File: src/rtl/mon_mem_arbiter.sv
// mon_mem_arbiter
//   Shares the single data-RAM port between the UART monitor and the CPU
//   load/store unit. Each requester owns a one-entry pending slot; a
//   round-robin arbiter (monitor may force priority) issues one RAM
//   transaction at a time and returns a single-cycle valid/finish pulse to
//   the owner. A cycle counter forces completion if ram_ack never arrives.
//
// Ports
//   clk, rst_n                      clock, async active-low reset
//   m_read_req/m_write_req          monitor requests (pulse or level)
//   m_adr, m_wdata                  monitor address / write data
//   m_read_valid, m_write_finish    monitor response pulses
//   c_read_req/c_write_req          CPU requests
//   c_adr, c_wdata                  CPU address / write data
//   c_read_valid, c_write_finish    CPU response pulses
//   rdata                           read data for the current owner (0 otherwise)
//   mon_prio                        monitor wins every tie
//   ram_req/ram_we/ram_adr/ram_wdata  RAM command (ram_req one cycle wide)
//   ram_ack, ram_rdata              RAM completion and read data
//   busy                            arbiter not idle
//   tmo_err, err_clr                sticky timeout flag and its clear
module mon_mem_arbiter #(
  parameter int unsigned ADR_W      = 32,
  parameter int unsigned DAT_W      = 32,
  parameter int unsigned TMO_CYCLES = 255
) (
  input  logic             clk,
  input  logic             rst_n,
  input  logic             m_read_req,
  input  logic             m_write_req,
  input  logic [ADR_W-1:0] m_adr,
  input  logic [DAT_W-1:0] m_wdata,
  output logic             m_read_valid,
  output logic             m_write_finish,
  input  logic             c_read_req,
  input  logic             c_write_req,
  input  logic [ADR_W-1:0] c_adr,
  input  logic [DAT_W-1:0] c_wdata,
  output logic             c_read_valid,
  output logic             c_write_finish,
  output logic [DAT_W-1:0] rdata,
  input  logic             mon_prio,
  output logic             ram_req,
  output logic             ram_we,
  output logic [ADR_W-1:0] ram_adr,
  output logic [DAT_W-1:0] ram_wdata,
  input  logic             ram_ack,
  input  logic [DAT_W-1:0] ram_rdata,
  output logic             busy,
  output logic             tmo_err,
  input  logic             err_clr
);

  typedef enum logic [1:0] {
    A_IDLE  = 2'd0,
    A_ISSUE = 2'd1,
    A_WAIT  = 2'd2
  } state_e;

  localparam logic       OWN_CPU  = 1'b0;
  localparam logic       OWN_MON  = 1'b1;
  // Timeout fires in the A_WAIT cycle whose count is TMO_CYCLES-1, so the
  // transaction spends exactly TMO_CYCLES cycles in A_WAIT.
  localparam logic [7:0] TMO_LAST = 8'(TMO_CYCLES - 1);

  state_e             state_q, state_d;
  logic               owner_q, owner_d;
  logic               last_owner_q, last_owner_d;
  logic [7:0]         tmo_cnt_q, tmo_cnt_d;
  logic               tmo_err_q, tmo_err_d;
  logic               ram_we_q, ram_we_d;
  logic [ADR_W-1:0]   ram_adr_q, ram_adr_d;
  logic [DAT_W-1:0]   ram_wdata_q, ram_wdata_d;

  logic               m_pend_q, m_pend_d;
  logic               m_we_q, m_we_d;
  logic [ADR_W-1:0]   m_adr_q, m_adr_d;
  logic [DAT_W-1:0]   m_wdata_q, m_wdata_d;
  logic               c_pend_q, c_pend_d;
  logic               c_we_q, c_we_d;
  logic [ADR_W-1:0]   c_adr_q, c_adr_d;
  logic [DAT_W-1:0]   c_wdata_q, c_wdata_d;

  logic               sel_owner;
  logic               in_wait, ack_fire, tmo_fire, done, m_done, c_done;

  assign in_wait  = (state_q == A_WAIT);
  assign ack_fire = in_wait & ram_ack;
  // An ack in the final allowed cycle still counts as a normal completion.
  assign tmo_fire = in_wait & ~ram_ack & (tmo_cnt_q == TMO_LAST);
  assign done     = ack_fire | tmo_fire;
  assign m_done   = done & (owner_q == OWN_MON);
  assign c_done   = done & (owner_q == OWN_CPU);

  assign m_read_valid   = m_done & ~ram_we_q;
  assign m_write_finish = m_done &  ram_we_q;
  assign c_read_valid   = c_done & ~ram_we_q;
  assign c_write_finish = c_done &  ram_we_q;
  assign rdata          = (ack_fire & ~ram_we_q) ? ram_rdata : '0;

  assign ram_req   = (state_q == A_ISSUE);
  assign ram_we    = ram_we_q;
  assign ram_adr   = ram_adr_q;
  assign ram_wdata = ram_wdata_q;
  assign busy      = (state_q != A_IDLE);
  assign tmo_err   = tmo_err_q;

  always_comb begin
    if (m_pend_q && c_pend_q) begin
      sel_owner = mon_prio ? OWN_MON : ~last_owner_q;
    end else begin
      sel_owner = m_pend_q ? OWN_MON : OWN_CPU;
    end
  end

  // Pending slots: a slot being answered this cycle counts as empty, so a
  // fresh request is captured on the same edge that retires the old one.
  always_comb begin
    m_pend_d  = m_pend_q & ~m_done;
    m_we_d    = m_we_q;
    m_adr_d   = m_adr_q;
    m_wdata_d = m_wdata_q;
    if ((!m_pend_q || m_done) && (m_read_req || m_write_req)) begin
      m_pend_d  = 1'b1;
      m_we_d    = m_write_req;
      m_adr_d   = m_adr;
      m_wdata_d = m_wdata;
    end

    c_pend_d  = c_pend_q & ~c_done;
    c_we_d    = c_we_q;
    c_adr_d   = c_adr_q;
    c_wdata_d = c_wdata_q;
    if ((!c_pend_q || c_done) && (c_read_req || c_write_req)) begin
      c_pend_d  = 1'b1;
      c_we_d    = c_write_req;
      c_adr_d   = c_adr;
      c_wdata_d = c_wdata;
    end
  end

  always_comb begin
    state_d      = state_q;
    owner_d      = owner_q;
    last_owner_d = last_owner_q;
    tmo_cnt_d    = tmo_cnt_q;
    ram_we_d     = ram_we_q;
    ram_adr_d    = ram_adr_q;
    ram_wdata_d  = ram_wdata_q;

    tmo_err_d = tmo_err_q;
    if (err_clr)  tmo_err_d = 1'b0;
    if (tmo_fire) tmo_err_d = 1'b1;

    unique case (state_q)
      A_IDLE: begin
        if (m_pend_q || c_pend_q) begin
          state_d      = A_ISSUE;
          owner_d      = sel_owner;
          last_owner_d = sel_owner;
          tmo_cnt_d    = '0;
          if (sel_owner == OWN_MON) begin
            ram_we_d    = m_we_q;
            ram_adr_d   = m_adr_q;
            ram_wdata_d = m_wdata_q;
          end else begin
            ram_we_d    = c_we_q;
            ram_adr_d   = c_adr_q;
            ram_wdata_d = c_wdata_q;
          end
        end
      end
      A_ISSUE: begin
        state_d = A_WAIT;
      end
      A_WAIT: begin
        if (done) begin
          state_d   = A_IDLE;
          tmo_cnt_d = '0;
        end else begin
          tmo_cnt_d = tmo_cnt_q + 8'd1;
        end
      end
      default: begin
        state_d = A_IDLE;
      end
    endcase
  end

  always_ff @(posedge clk or negedge rst_n) begin
    if (!rst_n) begin
      state_q      <= A_IDLE;
      owner_q      <= OWN_CPU;
      last_owner_q <= OWN_CPU;
      tmo_cnt_q    <= '0;
      tmo_err_q    <= 1'b0;
      ram_we_q     <= 1'b0;
      ram_adr_q    <= '0;
      ram_wdata_q  <= '0;
      m_pend_q     <= 1'b0;
      m_we_q       <= 1'b0;
      m_adr_q      <= '0;
      m_wdata_q    <= '0;
      c_pend_q     <= 1'b0;
      c_we_q       <= 1'b0;
      c_adr_q      <= '0;
      c_wdata_q    <= '0;
    end else begin
      state_q      <= state_d;
      owner_q      <= owner_d;
      last_owner_q <= last_owner_d;
      tmo_cnt_q    <= tmo_cnt_d;
      tmo_err_q    <= tmo_err_d;
      ram_we_q     <= ram_we_d;
      ram_adr_q    <= ram_adr_d;
      ram_wdata_q  <= ram_wdata_d;
      m_pend_q     <= m_pend_d;
      m_we_q       <= m_we_d;
      m_adr_q      <= m_adr_d;
      m_wdata_q    <= m_wdata_d;
      c_pend_q     <= c_pend_d;
      c_we_q       <= c_we_d;
      c_adr_q      <= c_adr_d;
      c_wdata_q    <= c_wdata_d;
    end
  end

endmodule

File: config.mk
export PLATFORM = asap7
export DESIGN_NAME = mon_mem_arbiter
export DESIGN_NICKNAME = d
export VERILOG_FILES = /design/src/rtl/mon_mem_arbiter.sv
export SDC_FILE = /design/constraint.sdc
export NUM_CORES = 1
export LEC_CHECK = 0
export BUFFER_PORTS_ARGS = -buffer_cell BUFx2_ASAP7_75t_R
export CORE_ASPECT_RATIO = 1.5
export CORE_MARGIN = 2
export CORE_UTILIZATION = 55
export CORNER = TC
export CTS_CLUSTER_SIZE = 10
export DETAILED_ROUTE_END_ITERATION = 12
export PLACE_DENSITY_LB_ADDON = 0.1
export SLEW_MARGIN = 20
export SYNTH_ARGS = -nofsm -noshare
export SYNTH_HDL_FRONTEND = slang
export SYNTH_SLANG_ARGS = --single-unit
File: constraint.sdc
# times in ps, capacitances in fF
create_clock -name clk -period 350 [get_ports clk]
set_clock_uncertainty 20 [all_clocks]
set_input_delay 35 -clock clk [delete_from_list [all_inputs] [get_ports clk]]
set_output_delay 35 -clock clk [all_outputs]
set_load 1 [all_outputs]
File: asap7_excerpts/config.mk
# From asap7/config.mk (excerpt)
# A value set with ?= is a default, which the design's own settings replace.
export DONT_USE_CELLS          = *x1p*_ASAP7* *xp*_ASAP7*
export DONT_USE_CELLS          += SDF* ICG*
export IO_PLACER_H             ?= M4
export IO_PLACER_V             ?= M5
export MIN_ROUTING_LAYER       ?= M2
export MIN_CLK_ROUTING_LAYER   ?= M4
export MAX_ROUTING_LAYER       ?= M7
File: asap7_excerpts/tech.lef
# From asap7/lef/asap7_tech_1x_201209.lef (excerpt)
LAYER M1
  TYPE ROUTING ;
  DIRECTION VERTICAL ;
  PITCH 0.036 ;
  WIDTH 0.018 ;
END M1
LAYER M2
  TYPE ROUTING ;
  DIRECTION HORIZONTAL ;
  WIDTH 0.018 ;
  PITCH 0.045 0.036 ;
END M2
LAYER M3
  TYPE ROUTING ;
  DIRECTION VERTICAL ;
  PITCH 0.036 ;
  WIDTH 0.018 ;
END M3
LAYER M4
  TYPE ROUTING ;
  DIRECTION HORIZONTAL ;
  PITCH 0.048 ;
  WIDTH 0.024 ;
END M4
LAYER M5
  TYPE ROUTING ;
  DIRECTION VERTICAL ;
  PITCH 0.048 ;
  WIDTH 0.024 ;
END M5
LAYER M6
  TYPE ROUTING ;
  DIRECTION HORIZONTAL ;
  PITCH 0.064 ;
  WIDTH 0.032 ;
END M6
LAYER M7
  TYPE ROUTING ;
  DIRECTION VERTICAL ;
  PITCH 0.064 ;
  WIDTH 0.032 ;
  TYPE ROUTING ;
  DIRECTION VERTICAL ;
END M7
# From asap7/lef/asap7sc7p5t_28_R_1x_220121a.lef (excerpt)
SITE asap7sc7p5t
  CLASS CORE ;
  SIZE 0.054 BY 0.270 ;
END asap7sc7p5t
File: asap7_excerpts/setRC.tcl
# From asap7/setRC.tcl (excerpt)
# Resistance in kohm and capacitance in fF, per um of wire. Final timing uses extracted values instead.
set_layer_rc -layer M2 -resistance 4.62311E-02 -capacitance 1.84542E-01
set_layer_rc -layer M3 -resistance 3.63251E-02 -capacitance 1.53955E-01
set_layer_rc -layer M4 -resistance 2.03083E-02 -capacitance 1.89434E-01
set_layer_rc -layer M5 -resistance 1.93005E-02 -capacitance 1.71593E-01
set_layer_rc -layer M6 -resistance 1.18619E-02 -capacitance 1.76146E-01
set_layer_rc -layer M7 -resistance 1.25311E-02 -capacitance 1.47030E-01
set_wire_rc -signal -resistance 3.23151E-02 -capacitance 1.73323E-01
set_wire_rc -clock -resistance 5.13971E-02 -capacitance 1.44549E-01
File: asap7_excerpts/cells.lib
/* An excerpt, not the whole library; the values are those that the flow read. Cells: for some kinds
   of gate, the type with the most instances after synthesis (run 1). Some cells of the worst setup
   path after layout (run 1) are included. Some of that path's arcs have their delay table, with
   only the index points near the path's slews and loads. Where several tables fit an arc's edges,
   the slowest sets its delay; tables that set no delay on this path are left out. Further tables
   are examples, with their first few index points only. Units and nominal conditions, the same in
   each file, are given once. Everything else is left out. */
/* asap7/lib/NLDM/asap7sc7p5t_AO_RVT_TT_nldm_211120.lib.gz */
library (asap7sc7p5t_AO_RVT_TT_nldm_211120) {
  delay_model : table_lookup;
  capacitive_load_unit (1,ff);
  leakage_power_unit : "1pW";
  time_unit : "1ps";
  voltage_unit : "1V";
  nom_temperature : 25;
  nom_voltage : 0.7;
  operating_conditions (PVT_0P7V_25C) {
    process : 1;
    temperature : 25;
    voltage : 0.7;
  }
  lu_table_template (delay_template_7x7_x1) {
    variable_1 : input_net_transition;
    variable_2 : total_output_net_capacitance;
  }
  cell (AO21x2_ASAP7_75t_R) {
    area : 0.10206;
    pin (Y) {
      direction : output;
      function : "(A1 * A2) + (B)";
      timing () {
        related_pin : "B";
        timing_sense : positive_unate;
        timing_type : combinational;
        when : "(!A1 * A2)";
        cell_fall (delay_template_7x7_x1) {
          index_1 ("10, 20, 40, 80");
          index_2 ("2.88, 5.76");
          values ( \
            "30.1124, 35.8648", \
            "32.6963, 38.4512", \
            "37.5864, 43.2999", \
            "45.0152, 50.9748" \
          );
        }
      }
    }
    pin (A1) {
      direction : input;
      capacitance : 0.556339;
    }
    pin (A2) {
      direction : input;
      capacitance : 0.5718;
    }
    pin (B) {
      direction : input;
      capacitance : 0.572446;
    }
  }
}
/* asap7/lib/NLDM/asap7sc7p5t_INVBUF_RVT_TT_nldm_220122.lib.gz */
library (asap7sc7p5t_INVBUF_RVT_TT_nldm_211120) {
  lu_table_template (delay_template_7x7_x1) {
    variable_1 : input_net_transition;
    variable_2 : total_output_net_capacitance;
  }
  cell (BUFx3_ASAP7_75t_R) {
    area : 0.08748;
    pin (Y) {
      direction : output;
      function : "A";
      timing () {
        related_pin : "A";
        timing_sense : positive_unate;
        timing_type : combinational;
        cell_fall (delay_template_7x7_x1) {
          index_1 ("10, 20, 40");
          index_2 ("5.76, 11.52, 23.04");
          values ( \
            "24.3236, 30.9962, 43.6936", \
            "27.9728, 34.4761, 47.1618", \
            "34.4179, 41.1153, 53.6814" \
          );
        }
      }
    }
    pin (A) {
      direction : input;
      capacitance : 0.62959;
    }
  }
  cell (INVx1_ASAP7_75t_R) {
    area : 0.04374;
    leakage_power () {
      value : 51.1588;
    }
    pin (Y) {
      direction : output;
      function : "!A";
    }
    pin (A) {
      direction : input;
      capacitance : 0.619928;
    }
  }
}
/* asap7/lib/NLDM/asap7sc7p5t_OA_RVT_TT_nldm_211120.lib.gz */
library (asap7sc7p5t_OA_RVT_TT_nldm_211120) {
  lu_table_template (delay_template_7x7_x1) {
    variable_1 : input_net_transition;
    variable_2 : total_output_net_capacitance;
  }
  cell (OA211x2_ASAP7_75t_R) {
    area : 0.11664;
    pin (Y) {
      direction : output;
      function : "(A1 * B * C) + (A2 * B * C)";
      timing () {
        related_pin : "A2";
        timing_sense : positive_unate;
        timing_type : combinational;
        cell_fall (delay_template_7x7_x1) {
          index_1 ("20, 40, 80");
          index_2 ("2.88, 5.76, 11.52");
          values ( \
            "39.7477, 46.1009, 56.8596", \
            "46.3592, 52.7151, 63.1819", \
            "57.3994, 63.9327, 74.7721" \
          );
        }
      }
    }
    pin (A1) {
      direction : input;
      capacitance : 0.488092;
    }
    pin (A2) {
      direction : input;
      capacitance : 0.516908;
    }
    pin (B) {
      direction : input;
      capacitance : 0.393812;
    }
    pin (C) {
      direction : input;
      capacitance : 0.404454;
    }
  }
  cell (OAI22x1_ASAP7_75t_R) {
    area : 0.1458;
    leakage_power () {
      value : 175.944;
    }
    pin (Y) {
      direction : output;
      function : "(!A1 * !A2) + (!B1 * !B2)";
    }
    pin (A1) {
      direction : input;
      capacitance : 1.07027;
    }
    pin (A2) {
      direction : input;
      capacitance : 1.2082;
    }
    pin (B1) {
      direction : input;
      capacitance : 0.978748;
    }
    pin (B2) {
      direction : input;
      capacitance : 1.12179;
    }
  }
}
/* asap7/lib/NLDM/asap7sc7p5t_SEQ_RVT_TT_nldm_220123.lib */
library (asap7sc7p5t_SEQ_RVT_TT_nldm_220123) {
  lu_table_template (delay_template_7x7) {
    variable_1 : input_net_transition;
    variable_2 : total_output_net_capacitance;
  }
  power_lut_template (passive_power_template_7x1) {
    variable_1 : input_transition_time;
  }
  cell (DFFASRHQNx1_ASAP7_75t_R) {
    area : 0.37908;
    leakage_power () {
      value : 288.555;
    }
    pin (QN) {
      direction : output;
      function : "IQN";
      timing () {
        related_pin : "CLK";
        timing_sense : non_unate;
        timing_type : rising_edge;
        cell_fall (delay_template_7x7) {
          index_1 ("10, 20");
          index_2 ("2.88, 5.76");
          values ( \
            "68.9454, 82.3745", \
            "72.3062, 85.7377" \
          );
        }
      }
    }
    pin (CLK) {
      direction : input;
      capacitance : 0.462899;
      internal_power () {
        when : "(!D * !RESETN * !SETN * !QN)";
        rise_power (passive_power_template_7x1) {
          index_1 ("5, 10, 20");
          values ( \
            "0.267014, 0.264108, 0.259228" \
          );
        }
      }
    }
    pin (D) {
      direction : input;
      capacitance : 0.561679;
    }
    pin (RESETN) {
      direction : input;
      capacitance : 0.73979;
    }
    pin (SETN) {
      direction : input;
      capacitance : 1.07945;
    }
    ff (IQN,IQNN) {
      clear : "!SETN";
      clocked_on : "CLK";
      next_state : "!D";
      preset : "!RESETN";
    }
  }
}
/* asap7/lib/NLDM/asap7sc7p5t_SIMPLE_RVT_TT_nldm_211120.lib.gz */
library (asap7sc7p5t_SIMPLE_RVT_TT_nldm_211120) {
  lu_table_template (delay_template_7x7_x1) {
    variable_1 : input_net_transition;
    variable_2 : total_output_net_capacitance;
  }
  cell (AND3x4_ASAP7_75t_R) {
    area : 0.20412;
    pin (Y) {
      direction : output;
      function : "(A * B * C)";
      timing () {
        related_pin : "A";
        timing_sense : positive_unate;
        timing_type : combinational;
        cell_fall (delay_template_7x7_x1) {
          index_1 ("40, 80");
          index_2 ("2.88, 5.76, 11.52, 23.04");
          values ( \
            "35.8432, 39.2491, 44.9579, 55.0213", \
            "46.4386, 50.1517, 56.1807, 66.2973" \
          );
        }
      }
    }
    pin (A) {
      direction : input;
      capacitance : 0.994911;
    }
    pin (B) {
      direction : input;
      capacitance : 0.952843;
    }
    pin (C) {
      direction : input;
      capacitance : 0.984791;
    }
  }
  cell (NAND2x1_ASAP7_75t_R) {
    area : 0.08748;
    leakage_power () {
      value : 91.2355;
    }
    pin (Y) {
      direction : output;
      function : "(!A) + (!B)";
    }
    pin (A) {
      direction : input;
      capacitance : 0.990183;
    }
    pin (B) {
      direction : input;
      capacitance : 0.990331;
    }
  }
}
### Word level (Yosys, flattened, before mapping)

Index checks and enable logic that the tools add are counted.

| storage, ports and cells | value |
|---|---|
| flip-flop bits (word level) | 209 |
| logic and storage cells | 73 |

| operators by class | value |
|---|---|
| equality and inequality tests | 5 |
| reductions and logical operators | 17 |
| bitwise operators | 18 |
| multiplexer cells | 17 |
| add/subtract/negate cells | 1 |

Operators by type and width:

| kind | number |
|---|---|
| 32-bit 2-to-1 mux | 3 |
| 8-bit 2-to-1 mux | 2 |
| 8-bit one-hot mux with 2 select lines | 1 |
| 1-bit AND | 12 |
| 8-bit by 1-bit adder with 8-bit output, second input constant | 1 |
| 8-bit == test, second input constant | 1 |
| 1-bit 2-to-1 mux | 8 |
| 2-bit one-hot mux with 3 select lines | 1 |
| 2-bit AND reduction | 3 |
| 2-bit nonzero test | 3 |
| 1-bit logical OR | 5 |
| 1-bit NOT | 5 |
| 2-bit 2-to-1 mux | 2 |
| 1-bit logical AND | 3 |
| 2-bit by 1-bit == test with 1-bit output, second input constant | 1 |
| 2-bit == test, second input constant | 1 |
| 1-bit zero test | 2 |
| 2-bit zero test | 1 |
| 2-bit by 1-bit inequality test with 1-bit output, second input constant | 1 |
| 2-bit inequality test, second input constant | 1 |
| 1-bit bitwise OR | 1 |

### Logic depth before layout (Yosys ltp)

Gate-level depths: netlist (run 1).

| depth | value |
|---|---|
| word-level depth | 8 |
| depth in mapped cells | 8 |
| gate-level depth less buffers | 5 |

### Least setup slack after synthesis (run 1)

No wires, ideal clock.

| path | value |
|---|---|
| path type | flip-flop to flip-flop |
| start point | register state_q[1] |
| end point | register c_adr_q[21] |
| slack | 32.3 ps |
| arrival | 269.4 ps |
| library setup time | 28.3 ps |
| required time | 301.7 ps |
| clock period less this slack | 317.7 ps |
| buffers on the path | 3 |
| cell stages (with the launch flop) | 9 |
| path through | DFFASRHQNx1 INVx1 AND5x1 AO21x2 BUFx6f OAI21x1 BUFx6f BUFx12f OAI22x1 |

| on the way | value |
|---|---|
| longest elaborated chain between the ends | 7 |

Ends and longest elaborated chain:

| what | RTL line | RTL |
|---|---|---|
| start: declaration | 66 | `state_e state_q, state_d;` |
| start signal: assignment | 209 | `state_q <= state_d;` |
| 2-bit == test * | 87 | `assign in_wait = (state_q == A_WAIT);` |
| 1-bit AND (2 in a row) | 90 | `assign tmo_fire = in_wait & ~ram_ack & (tmo_cnt_q == TMO_LAST);` |
| 1-bit bitwise OR * | 91 | `assign done = ack_fire \| tmo_fire;` |
| 1-bit AND * | 93 | `assign c_done = done & (owner_q == OWN_CPU);` |
| 1-bit logical OR * | 134 | `if ((!c_pend_q \|\| c_done) && (c_read_req \|\| c_write_req)) begin` |
| 1-bit logical AND * | 134 |  |
| end signal: assignment | 223 | `c_adr_q <= c_adr_d;` |
| end: declaration | 81 | `logic [ADR_W-1:0] c_adr_q, c_adr_d;` |

Mark *: on every way between the ends. The rest lies on a longest branch, timed or not.
A chain may end at the register's enable or synchronous reset.

### Worst setup path in the final report (run 1)

| path | value |
|---|---|
| start point | register state_q[0] |
| end point | register c_wdata_q[24] |

| on the way | value |
|---|---|
| longest elaborated chain between the ends | 7 |

Ends and longest elaborated chain:

| what | RTL line | RTL |
|---|---|---|
| 2-bit == test * | 87 |  |
| 1-bit AND (2 in a row) | 90 |  |
| 1-bit bitwise OR * | 91 |  |
| 1-bit AND * | 93 |  |
| 1-bit logical OR * | 134 |  |
| 1-bit logical AND * | 134 |  |
| end signal: assignment | 224 | `c_wdata_q <= c_wdata_d;` |
| end: declaration | 82 | `logic [DAT_W-1:0] c_wdata_q, c_wdata_d;` |

Marked as above.

### Use of the excerpt's cells after synthesis (run 1)

Instances and area:

| cell type | number | area (sq um) |
|---|---|---|
| DFFASRHQNx1 | 209 | 79.228 |
| NAND2x1 | 132 | 11.547 |
| OAI22x1 | 130 | 18.954 |
| INVx1 | 76 | 3.324 |
| BUFx3 | 6 | 0.525 |
| OA211x2 | 4 | 0.467 |
| AO21x2 | 1 | 0.102 |
| types not in the excerpt (20) | 412 | 39.468 |
| all cells | 970 | 153.615 |

### Slew, load and delay along the final worst setup path (run 1)

With extracted wires. A load is pins plus wire; the timer also models wire resistance, so a delay can differ from the table's value at that load.

| start of the path | value |
|---|---|
| path type | flip-flop to flip-flop |
| clock arrival at the launching flip-flop | 95.2 ps |

Arcs:

| cell type | timing arc | transitions | wire delay to the input (ps) | input transition (ps) | output load (fF) | cell delay (ps) | arrival at the output (ps) |
|---|---|---|---|---|---|---|---|
| DFFASRHQNx1 | CLK -> QN | rise -> fall | 0.0 | 14.5 | 4.66 | 78.6 | 173.8 |
| AND3x4 | A -> Y | fall -> fall | 0.3 | 52.2 | 7.68 | 43.9 | 218.0 |
| AO21x2 | B -> Y | fall -> fall | 0.3 | 21.7 | 4.06 | 35.1 | 253.3 |
| BUFx3 | A -> Y | fall -> fall | 0.3 | 21.4 | 7.17 | 29.7 | 283.3 |
| OA211x2 | A2 -> Y | fall -> fall | 0.7 | 21.7 | 4.85 | 44.5 | 328.5 |
| BUFx16f | A -> Y | fall -> fall | 0.1 | 27.9 | 55.64 | 29.0 | 357.7 |
| OAI22x1 | A2 -> Y | fall -> rise | 43.3 | 137.1 | 0.85 | 31.8 | 432.7 |

| at the end point | value |
|---|---|
| arrival | 432.8 ps |
| required time | 399.9 ps |
| slack | -32.9 ps |

==> results.tsv, run 1 <==
stage	metric	value	unit
status	status	finished with violations	
status	violations	negative setup slack	
yosys	yosys.area_share.simple	0.1869	
route	dr.pass1.iters	4	
route	wl	4581	µm
yosys	synth.avg_cell_area	0.1584	µm²
final_layout	drive_gt1_frac	0.4915	
sta	slew_headroom	0.4092	
route	num_vias	13910	
sta	worst_pin_slew	189.1	ps
yosys	synth_adder_area_share	0	
clock_tree	cts_tree	built	
yosys	syn_inst	970	
clock_tree	clkTransAtPathRegs	15	ps
floorplan	core_area	274.5	µm²
sta	hold_ws	5.629	ps
worst_setup_path	rr_worst_depth	6	
worst_setup_path	worstSetupStartpointType	flop	
pwr	p_sw_frac	0.3753	
global_route	grt_overflow_total	0	
yosys	synthXorXnorAreaFrac	0.002088	
worst_setup_path	endpoint_kind	flop	
worst_setup_path	crit_chain	AND3x4 > AO21x2 > BUFx3 > OA211x2 > BUFx16f > OAI22x1	
sta	setup_slack	-32.90	ps
clock_tree	htreeDepth	1	
pwr	combPwrFrac	0.462	
pwr	finalPower	3.689	mW
sta	post-route-period-util	1.094	
yosys	yosysUniqueCellTypes	27	
yosys	ys_ff_latch	209	
yosys	syn_area	153.6	µm²
yosys	yosysWarnings	1	
place	dpl.hpwl	2664	µm
yosys	ys.flop_type	DFFASRHQNx1	
worst_hold_path	hold_depth	6	
floorplan	chipWidth	17.65	µm
worst_setup_path	crit_path_max_incr_delay	79	ps
global_route	grtUsageTotal	0.1098	
pwr	peakVddDrop	5508	µV
final_layout	area_growth	49.57	%
place	postPlaceCellArea	183.2	µm²
worst_setup_path	criticalPathCategory	reg2reg	
floorplan	rows	75	
final_layout	layout.nets	2158	
floorplan	fp.dieH	24.47	µm
worst_setup_path	cp_max_fo	37	
final_layout	num-fill-cells	1114	
place	dp_cells	1556	
floorplan	initial_core_util	0.5597	
worst_setup_path	cp_slowest_cell	DFFASRHQNx1	
yosys	synthMostInstantiatedCell	DFFASRHQNx1	
clock_tree	clock_latency	97	ps
yosys	synth_comb_area_leader	compound AO/OA/AOI/OAI gates	
route	drc	0	
pwr	clockPowerShare	0.129	
yosys	synth_top_area_frac	0.5158	
route	avgViaCountPerCell	6.494	
global_route	grt_pass1_vias	11510	
worst_setup_path	cp_data_required_time	400	ps
sta	hold_viol_final	0	
worst_hold_path	hold_class	in2reg	
clock_tree	clockBufferDepth	3	
yosys	yosys-top-cells-area	DFFASRHQNx1 (52%), OAI22x1 (12%), NAND2x1 (7.5%), AOI21x1 (5.1%), NOR2x1 (4.0%)	
global_route	grt_max_degree	66	
clock_tree	root_buffer	BUFx4	
sta	period_needed	382.9	ps
floorplan	io_pins	273	
yosys	yosysSeqAreaShare	0.5158	
pwr	powerDensity	16060	nW/µm²
yosys	synth_compound_area_frac	0.2222	
global_route	grt_pass1_wl	6169	µm
yosys	synth_common_cells	DFFASRHQNx1 (209), NAND2x1 (132), OAI22x1 (130)	
yosys	synth_top_cell_by_area	DFFASRHQNx1	
pwr	p_leak	159.5	nW
sta	drv_slew	0	
final_layout	insertedDiodeCount	0	
place	gp_congestion	0.5825	
floorplan	dieArea	431.7	µm²
final_layout	layout.cells.non_filler	2142	
run	maxCapViolCount	0	
sta	rsz0062_at_grt	true	
route	drtAntennaViolNets	0	
sta	setup_viol	63	
sta	fmax	2.612	GHz
final_layout	final_cell_area	229.8	µm²
place	port_buffers	272	
clock_tree	clock-sinks	209	
worst_setup_path	cp.arrival	433	ps
pwr	power_switching	1.385	mW
route	routedWlPerCell	2.139	µm
clock_tree	numCtsBuffers	25	
pwr	internal_power	2.305	mW
pwr	seqPwrFrac	0.409	
route	drtIter0Drc	270	
yosys	async_reset_ff_frac	1.000	
-- area by class of cell --
class                      instances  area (µm²)  area share
clock buffer                      29       4.447     0.01935
clock inverter                     1      0.1166   0.0005076
inverter                          76       3.353     0.01459
multi-input combinational        607       63.57      0.2767
sequential                       209       79.23      0.3448
tap                              150       4.374     0.01904
tie                              209       9.142     0.03979
timing repair buffer             861       65.54      0.2852
-- routing by layer --
layer  routed length (µm)  global-route usage  vias up
M2                   1389              0.2432     7436
M4                    687             0.03665      162
M3                   2299              0.2300     1256
M7                      0                   0        -
M5                    204             0.02601        0
M1                      -                   -     5057
M6                      0                   0        0
-- per-stage QoR --
step	worst slack, ps	setup TNS (ps)	util
after floorplan	32.34	0	-
after global placement	26.75	0	0.6674
after detailed placement	25.45	0	0.6674
after CTS	-11.05	-255.6	0.7713
after global routing	-28.73	-1607	0.8371
final	-32.90	-1330	0.8371
-- power by group through the flow --
stage	clock network (mW)	registers (mW)	logic, mW
2_1_floorplan	0	1.48	1.21
4_1_cts	0.474	1.50	1.60
6_report	0.475	1.51	1.71
3_5_place_dp	0	1.51	1.49
3_3_place_gp	0	1.51	1.47
5_1_grt	0.498	1.53	1.78
-- final timing paths --
| check | end | start | slack [ps] |
|---|---|---|---|
| setup / recovery | c_wdata_q[24]$_DFFE_PN0P_ | state_q[0]$_DFFE_PN0P_ | -33 |
| hold / removal | tmo_cnt_q[5]$_DFFE_PN0P_ | ram_ack | 6 |
| setup reg to reg | c_wdata_q[24]$_DFFE_PN0P_ | state_q[0]$_DFFE_PN0P_ | -33 |
| hold reg to reg | m_adr_q[22]$_DFFE_PN0P_ | m_adr_q[22]$_DFFE_PN0P_ | 36 |
| max in group asynchronous | ram_adr[31]$_DFFE_PN0P_ | rst_n | 233 |
| min in group asynchronous | ram_wdata[18]$_DFFE_PN0P_ | rst_n | 6 |
-- worst max-delay path, delay by kind of cell, from the launching register on --
kind	cells	cell delay, ps
AOI/OAI and AO/OA	3	111
DFF	1	79
buffers and inverters	2	59
and+or+nand+nor	1	44
-- sequential cells by signal (all words and copies together), names as in the netlist --
signal        cells
last_owner_q      1
m_we_q            1
m_pend_q          1
state_q           2
c_adr_q          32
tmo_err           1
ram_wdata        32
m_adr_q          32
ram_we            1
tmo_cnt_q         8
c_we_q            1
c_wdata_q        32
m_wdata_q        32
ram_adr          32
c_pend_q          1
-- what timing repair did --
item,in CTS,in global routing
pin swaps,4,6
cloned,1,2
setup buffers,4,9
hold endpoints to repair,207,113
setup endpoints to repair,36,130
hold buffers,320,221
-- cells in the final DEF (no fill, tap or decap) --
cell type    netlist  layout
BUFx2             53     800
DFFASRHQNx1      209     209
TIEHIx1            1     209
NAND2x1          132     132
OAI22x1          130     130
INVx1             76      74
NOR2x1            70      70
AND2x2            69      69
AOI21x1           67      67
AO21x1            67      67
AND3x1            42      41
BUFx3              6      41
BUFx8              0      23
BUFx6f             3      17
OR2x2              6       6
OAI21x1            6       6
OA211x2            4       5
BUFx4              0       4
OR4x1              3       3
OR3x1              3       3
INVx2              0       2
BUFx12f            8       2
AND3x4             0       1
AND5x2             0       1
AO21x2             1       1
OA21x2             1       1
OR5x1              1       1
XOR2x2             1       1
XNOR2x2            1       1
AO22x1             1       1
INVx6              0       1
BUFx5              0       1
BUFx16f            0       1
BUFx10             0       1
-- kinds of logic (layout without fill, tap and decap cells) --
family | Yosys count | in the layout
other cells | 1 | 209
flops | 209 | 209
buf+inv | 154 | 967
compound gates | 277 | 278
simple gates | 327 | 327
xor+xnor | 2 | 2
Power figures use the tool's default switching activity.
==> inputs of run 2 (changes only) <==
--- a/config.mk
+++ b/config.mk
@@ -6,9 +6,8 @@
 export NUM_CORES = 1
 export LEC_CHECK = 0
 export BUFFER_PORTS_ARGS = -buffer_cell BUFx2_ASAP7_75t_R
-export CORE_ASPECT_RATIO = 1.5
 export CORE_MARGIN = 2
-export CORE_UTILIZATION = 55
+export CORE_UTILIZATION = 30
 export CORNER = TC
 export CTS_CLUSTER_SIZE = 10
 export DETAILED_ROUTE_END_ITERATION = 12
==> results.tsv, run 2 (same netlist as run 1, synthesis figures left out) <==
stage	metric	value	unit
place	dpl_worst_slack	24.21	ps
floorplan	core_area	505.8	µm²
sta	period_needed	357.3	ps
pwr	finalPower	3.911	mW
worst_setup_path	path_depth	5	
sta	tns	-64.72	ps
status	status	finished with violations	
clock_tree	cts_tree	built	
final_layout	insertedDiodeCount	0	
floorplan	io_pins	273	
worst_setup_path	r2r_slack	-6	ps
place	gp_congestion	0.5375	
worst_setup_path	crit_chain	OR4x1 > NOR2x1 > AO21x2 > AND3x1 > BUFx3	
final_layout	layout.nets	2141	
worst_hold_path	hold_class	in2reg	
worst_setup_path	rr_worst_depth	7	
sta	drv_slew	0	
pwr	p_leak	163.9	nW
final_layout	layout_commonest_cell	BUFx2	
pwr	powerDensity	16830	nW/µm²
sta	fmax	2.799	GHz
status	violations	negative setup slack	
worst_setup_path	cp_max_fo	5	
global_route	grt_pass1_vias	11580	
worst_setup_path	cp_slowest_cell	DFFASRHQNx1	
route	drtIter0Drc	251	
worst_hold_path	min_from	c_wdata[0]	
final_layout	area_growth	51.25	%
sta	setup_viol	25	
floorplan	rows	83	
worst_setup_path	criticalPathCategory	reg2out	
place	dp_cells	1565	
worst_setup_path	crit_path_max_incr_delay	61	ps
place	dpl.hpwl	2932	µm
floorplan	chipWidth	26.63	µm
route	routedWlPerCell	2.173	µm
worst_setup_path	endpoint_kind	output pin	
worst_hold_path	hold_depth	6	
clock_tree	clock_latency	93	ps
worst_setup_path	r2r-start	tmo_cnt_q[4]$_DFFE_PN0P_	
route	wl	4645	µm
sta	hold_viol_final	0	
worst_hold_path	whs_endpoint	c_wdata_q[0]$_DFFE_PN0P_	
sta	rsz0062_at_grt	true	
final_layout	layout.cells.non_filler	2138	
final_layout	final_cell_mix	BUFx2 (806), DFFASRHQNx1 (209), TIEHIx1 (209), NAND2x1 (132), OAI22x1 (130)	
worst_setup_path	cp_data_required_time	295	ps
route	num_vias	13290	
clock_tree	numCtsBuffers	24	
place	port_buffers	272	
floorplan	dieArea	709.1	µm²
run	maxCapViolCount	0	
final_layout	seq_area	79.23	µm²
global_route	grt_pass1_wl	6675	µm
final_layout	multi_input_area	63.28	µm²
sta	post-route-period-util	1.021	
route	drc	0	
sta	setup_slack	-7.269	ps
pwr	peakVddDrop	6988	µV
worst_setup_path	cp.arrival	302	ps
route	drtAntennaViolNets	0	
sta	worst_pin_slew	162.6	ps
worst_setup_path	cp_top_family	simple AND/OR/NAND/NOR gates	
final_layout	num-fill-cells	2687	
worst_setup_path	r2r_end	c_adr_q[4]$_DFFE_PN0P_	
global_route	grtUsageTotal	0.07365	
global_route	grt_overflow_total	0	
worst_setup_path	cp_num_buf_inv	1	
floorplan	fp.dieH	26.63	µm
clock_tree	htreeDepth	1	
floorplan	initial_core_util	0.3037	
clock_tree	clock-sinks	209	
global_route	grt_max_degree	83	
final_layout	drive_gt1_frac	0.4853	
sta	hold_ws	2.655	ps
clock_tree	root_buffer	BUFx8	
worst_setup_path	worstSetupStartpointType	flop	
route	dr.pass1.iters	4	
clock_tree	clkTransAtPathRegs	11	ps
clock_tree	clockBufferDepth	3	
sta	slew_headroom	0.4918	
route	avgViaCountPerCell	6.215	
## run 2: cell types whose count changed in the layout (fill, tap and decap cells not counted), sizes merged
cell / delta
BUF: -18
INV: -1
OA211: -1
## run 2: cell type report
class                      instances  share of cell area
sequential                       209              0.3410
multi-input combinational        606              0.2723
timing repair buffer             846              0.2792
tie                              209             0.03934
inverter                          76             0.01437
clock buffer                      26             0.03294
tap                              166             0.02083
## run 2: repair_timing
action / CTS / global route
endpoints found under the hold margin: 334 / 116
hold buffers: 321 / 217
gates resized for setup: 11 / 26
endpoints found under the setup margin: 36 / 157
pin swaps: 4 / 16
gates cloned: 1 / 2
setup buffers: 4 / 1
## run 2: worst max-delay path by stage
stage	start	to	slack (ps)
finish	tmo_cnt_q[4]$_DFFE_PN0P_	c_write_finish	-7
global route	tmo_cnt_q[4]$_DFFE_PN0P_	c_write_finish	-18
CTS	tmo_cnt_q[4]$_DFFE_PN0P_	c_write_finish	-9
detailed placement	tmo_cnt_q[2]$_DFFE_PN0P_	m_adr_q[15]$_DFFE_PN0P_	24
global placement	tmo_cnt_q[2]$_DFFE_PN0P_	m_wdata_q[18]$_DFFE_PN0P_	27
floorplan	state_q[1]$_DFFE_PN0P_	c_adr_q[21]$_DFFE_PN0P_	32
## run 2: where the power goes
part / switching, mW / internal, mW
combinational: 0.827 / 0.836
clock: 0.283 / 0.458
sequential: 0.286 / 1.22
total: 1.40 / 2.51
## run 2: metal layers
layer | up-vias | track usage | part of all wire | routed length, µm
M6 | 0 | 0 | 0 | 0
M1 | 5017 | - | - | -
M4 | 161 | 0.01911 | 0.079 | 368
M7 | - | 0 | 0 | 0
M2 | 7414 | 0.1702 | 0.40 | 1839
M3 | 695 | 0.1464 | 0.47 | 2178
M5 | 0 | 0.02457 | 0.056 | 259
## run 2: tightest hold or removal path, cell delays in order
cell and delay, ps:
BUFx2 15, BUFx2 17, BUFx2 18, NAND2x1 12, BUFx2 20, OAI22x1 8
## run 2: through the flow
step,area (µm²),utilization
after global placement,183.4,0.3625
after floorplan,162.7,-
after CTS,215.0,0.4249
after global routing,232.3,0.4593
final,232.3,0.4593
after detailed placement,183.4,0.3625
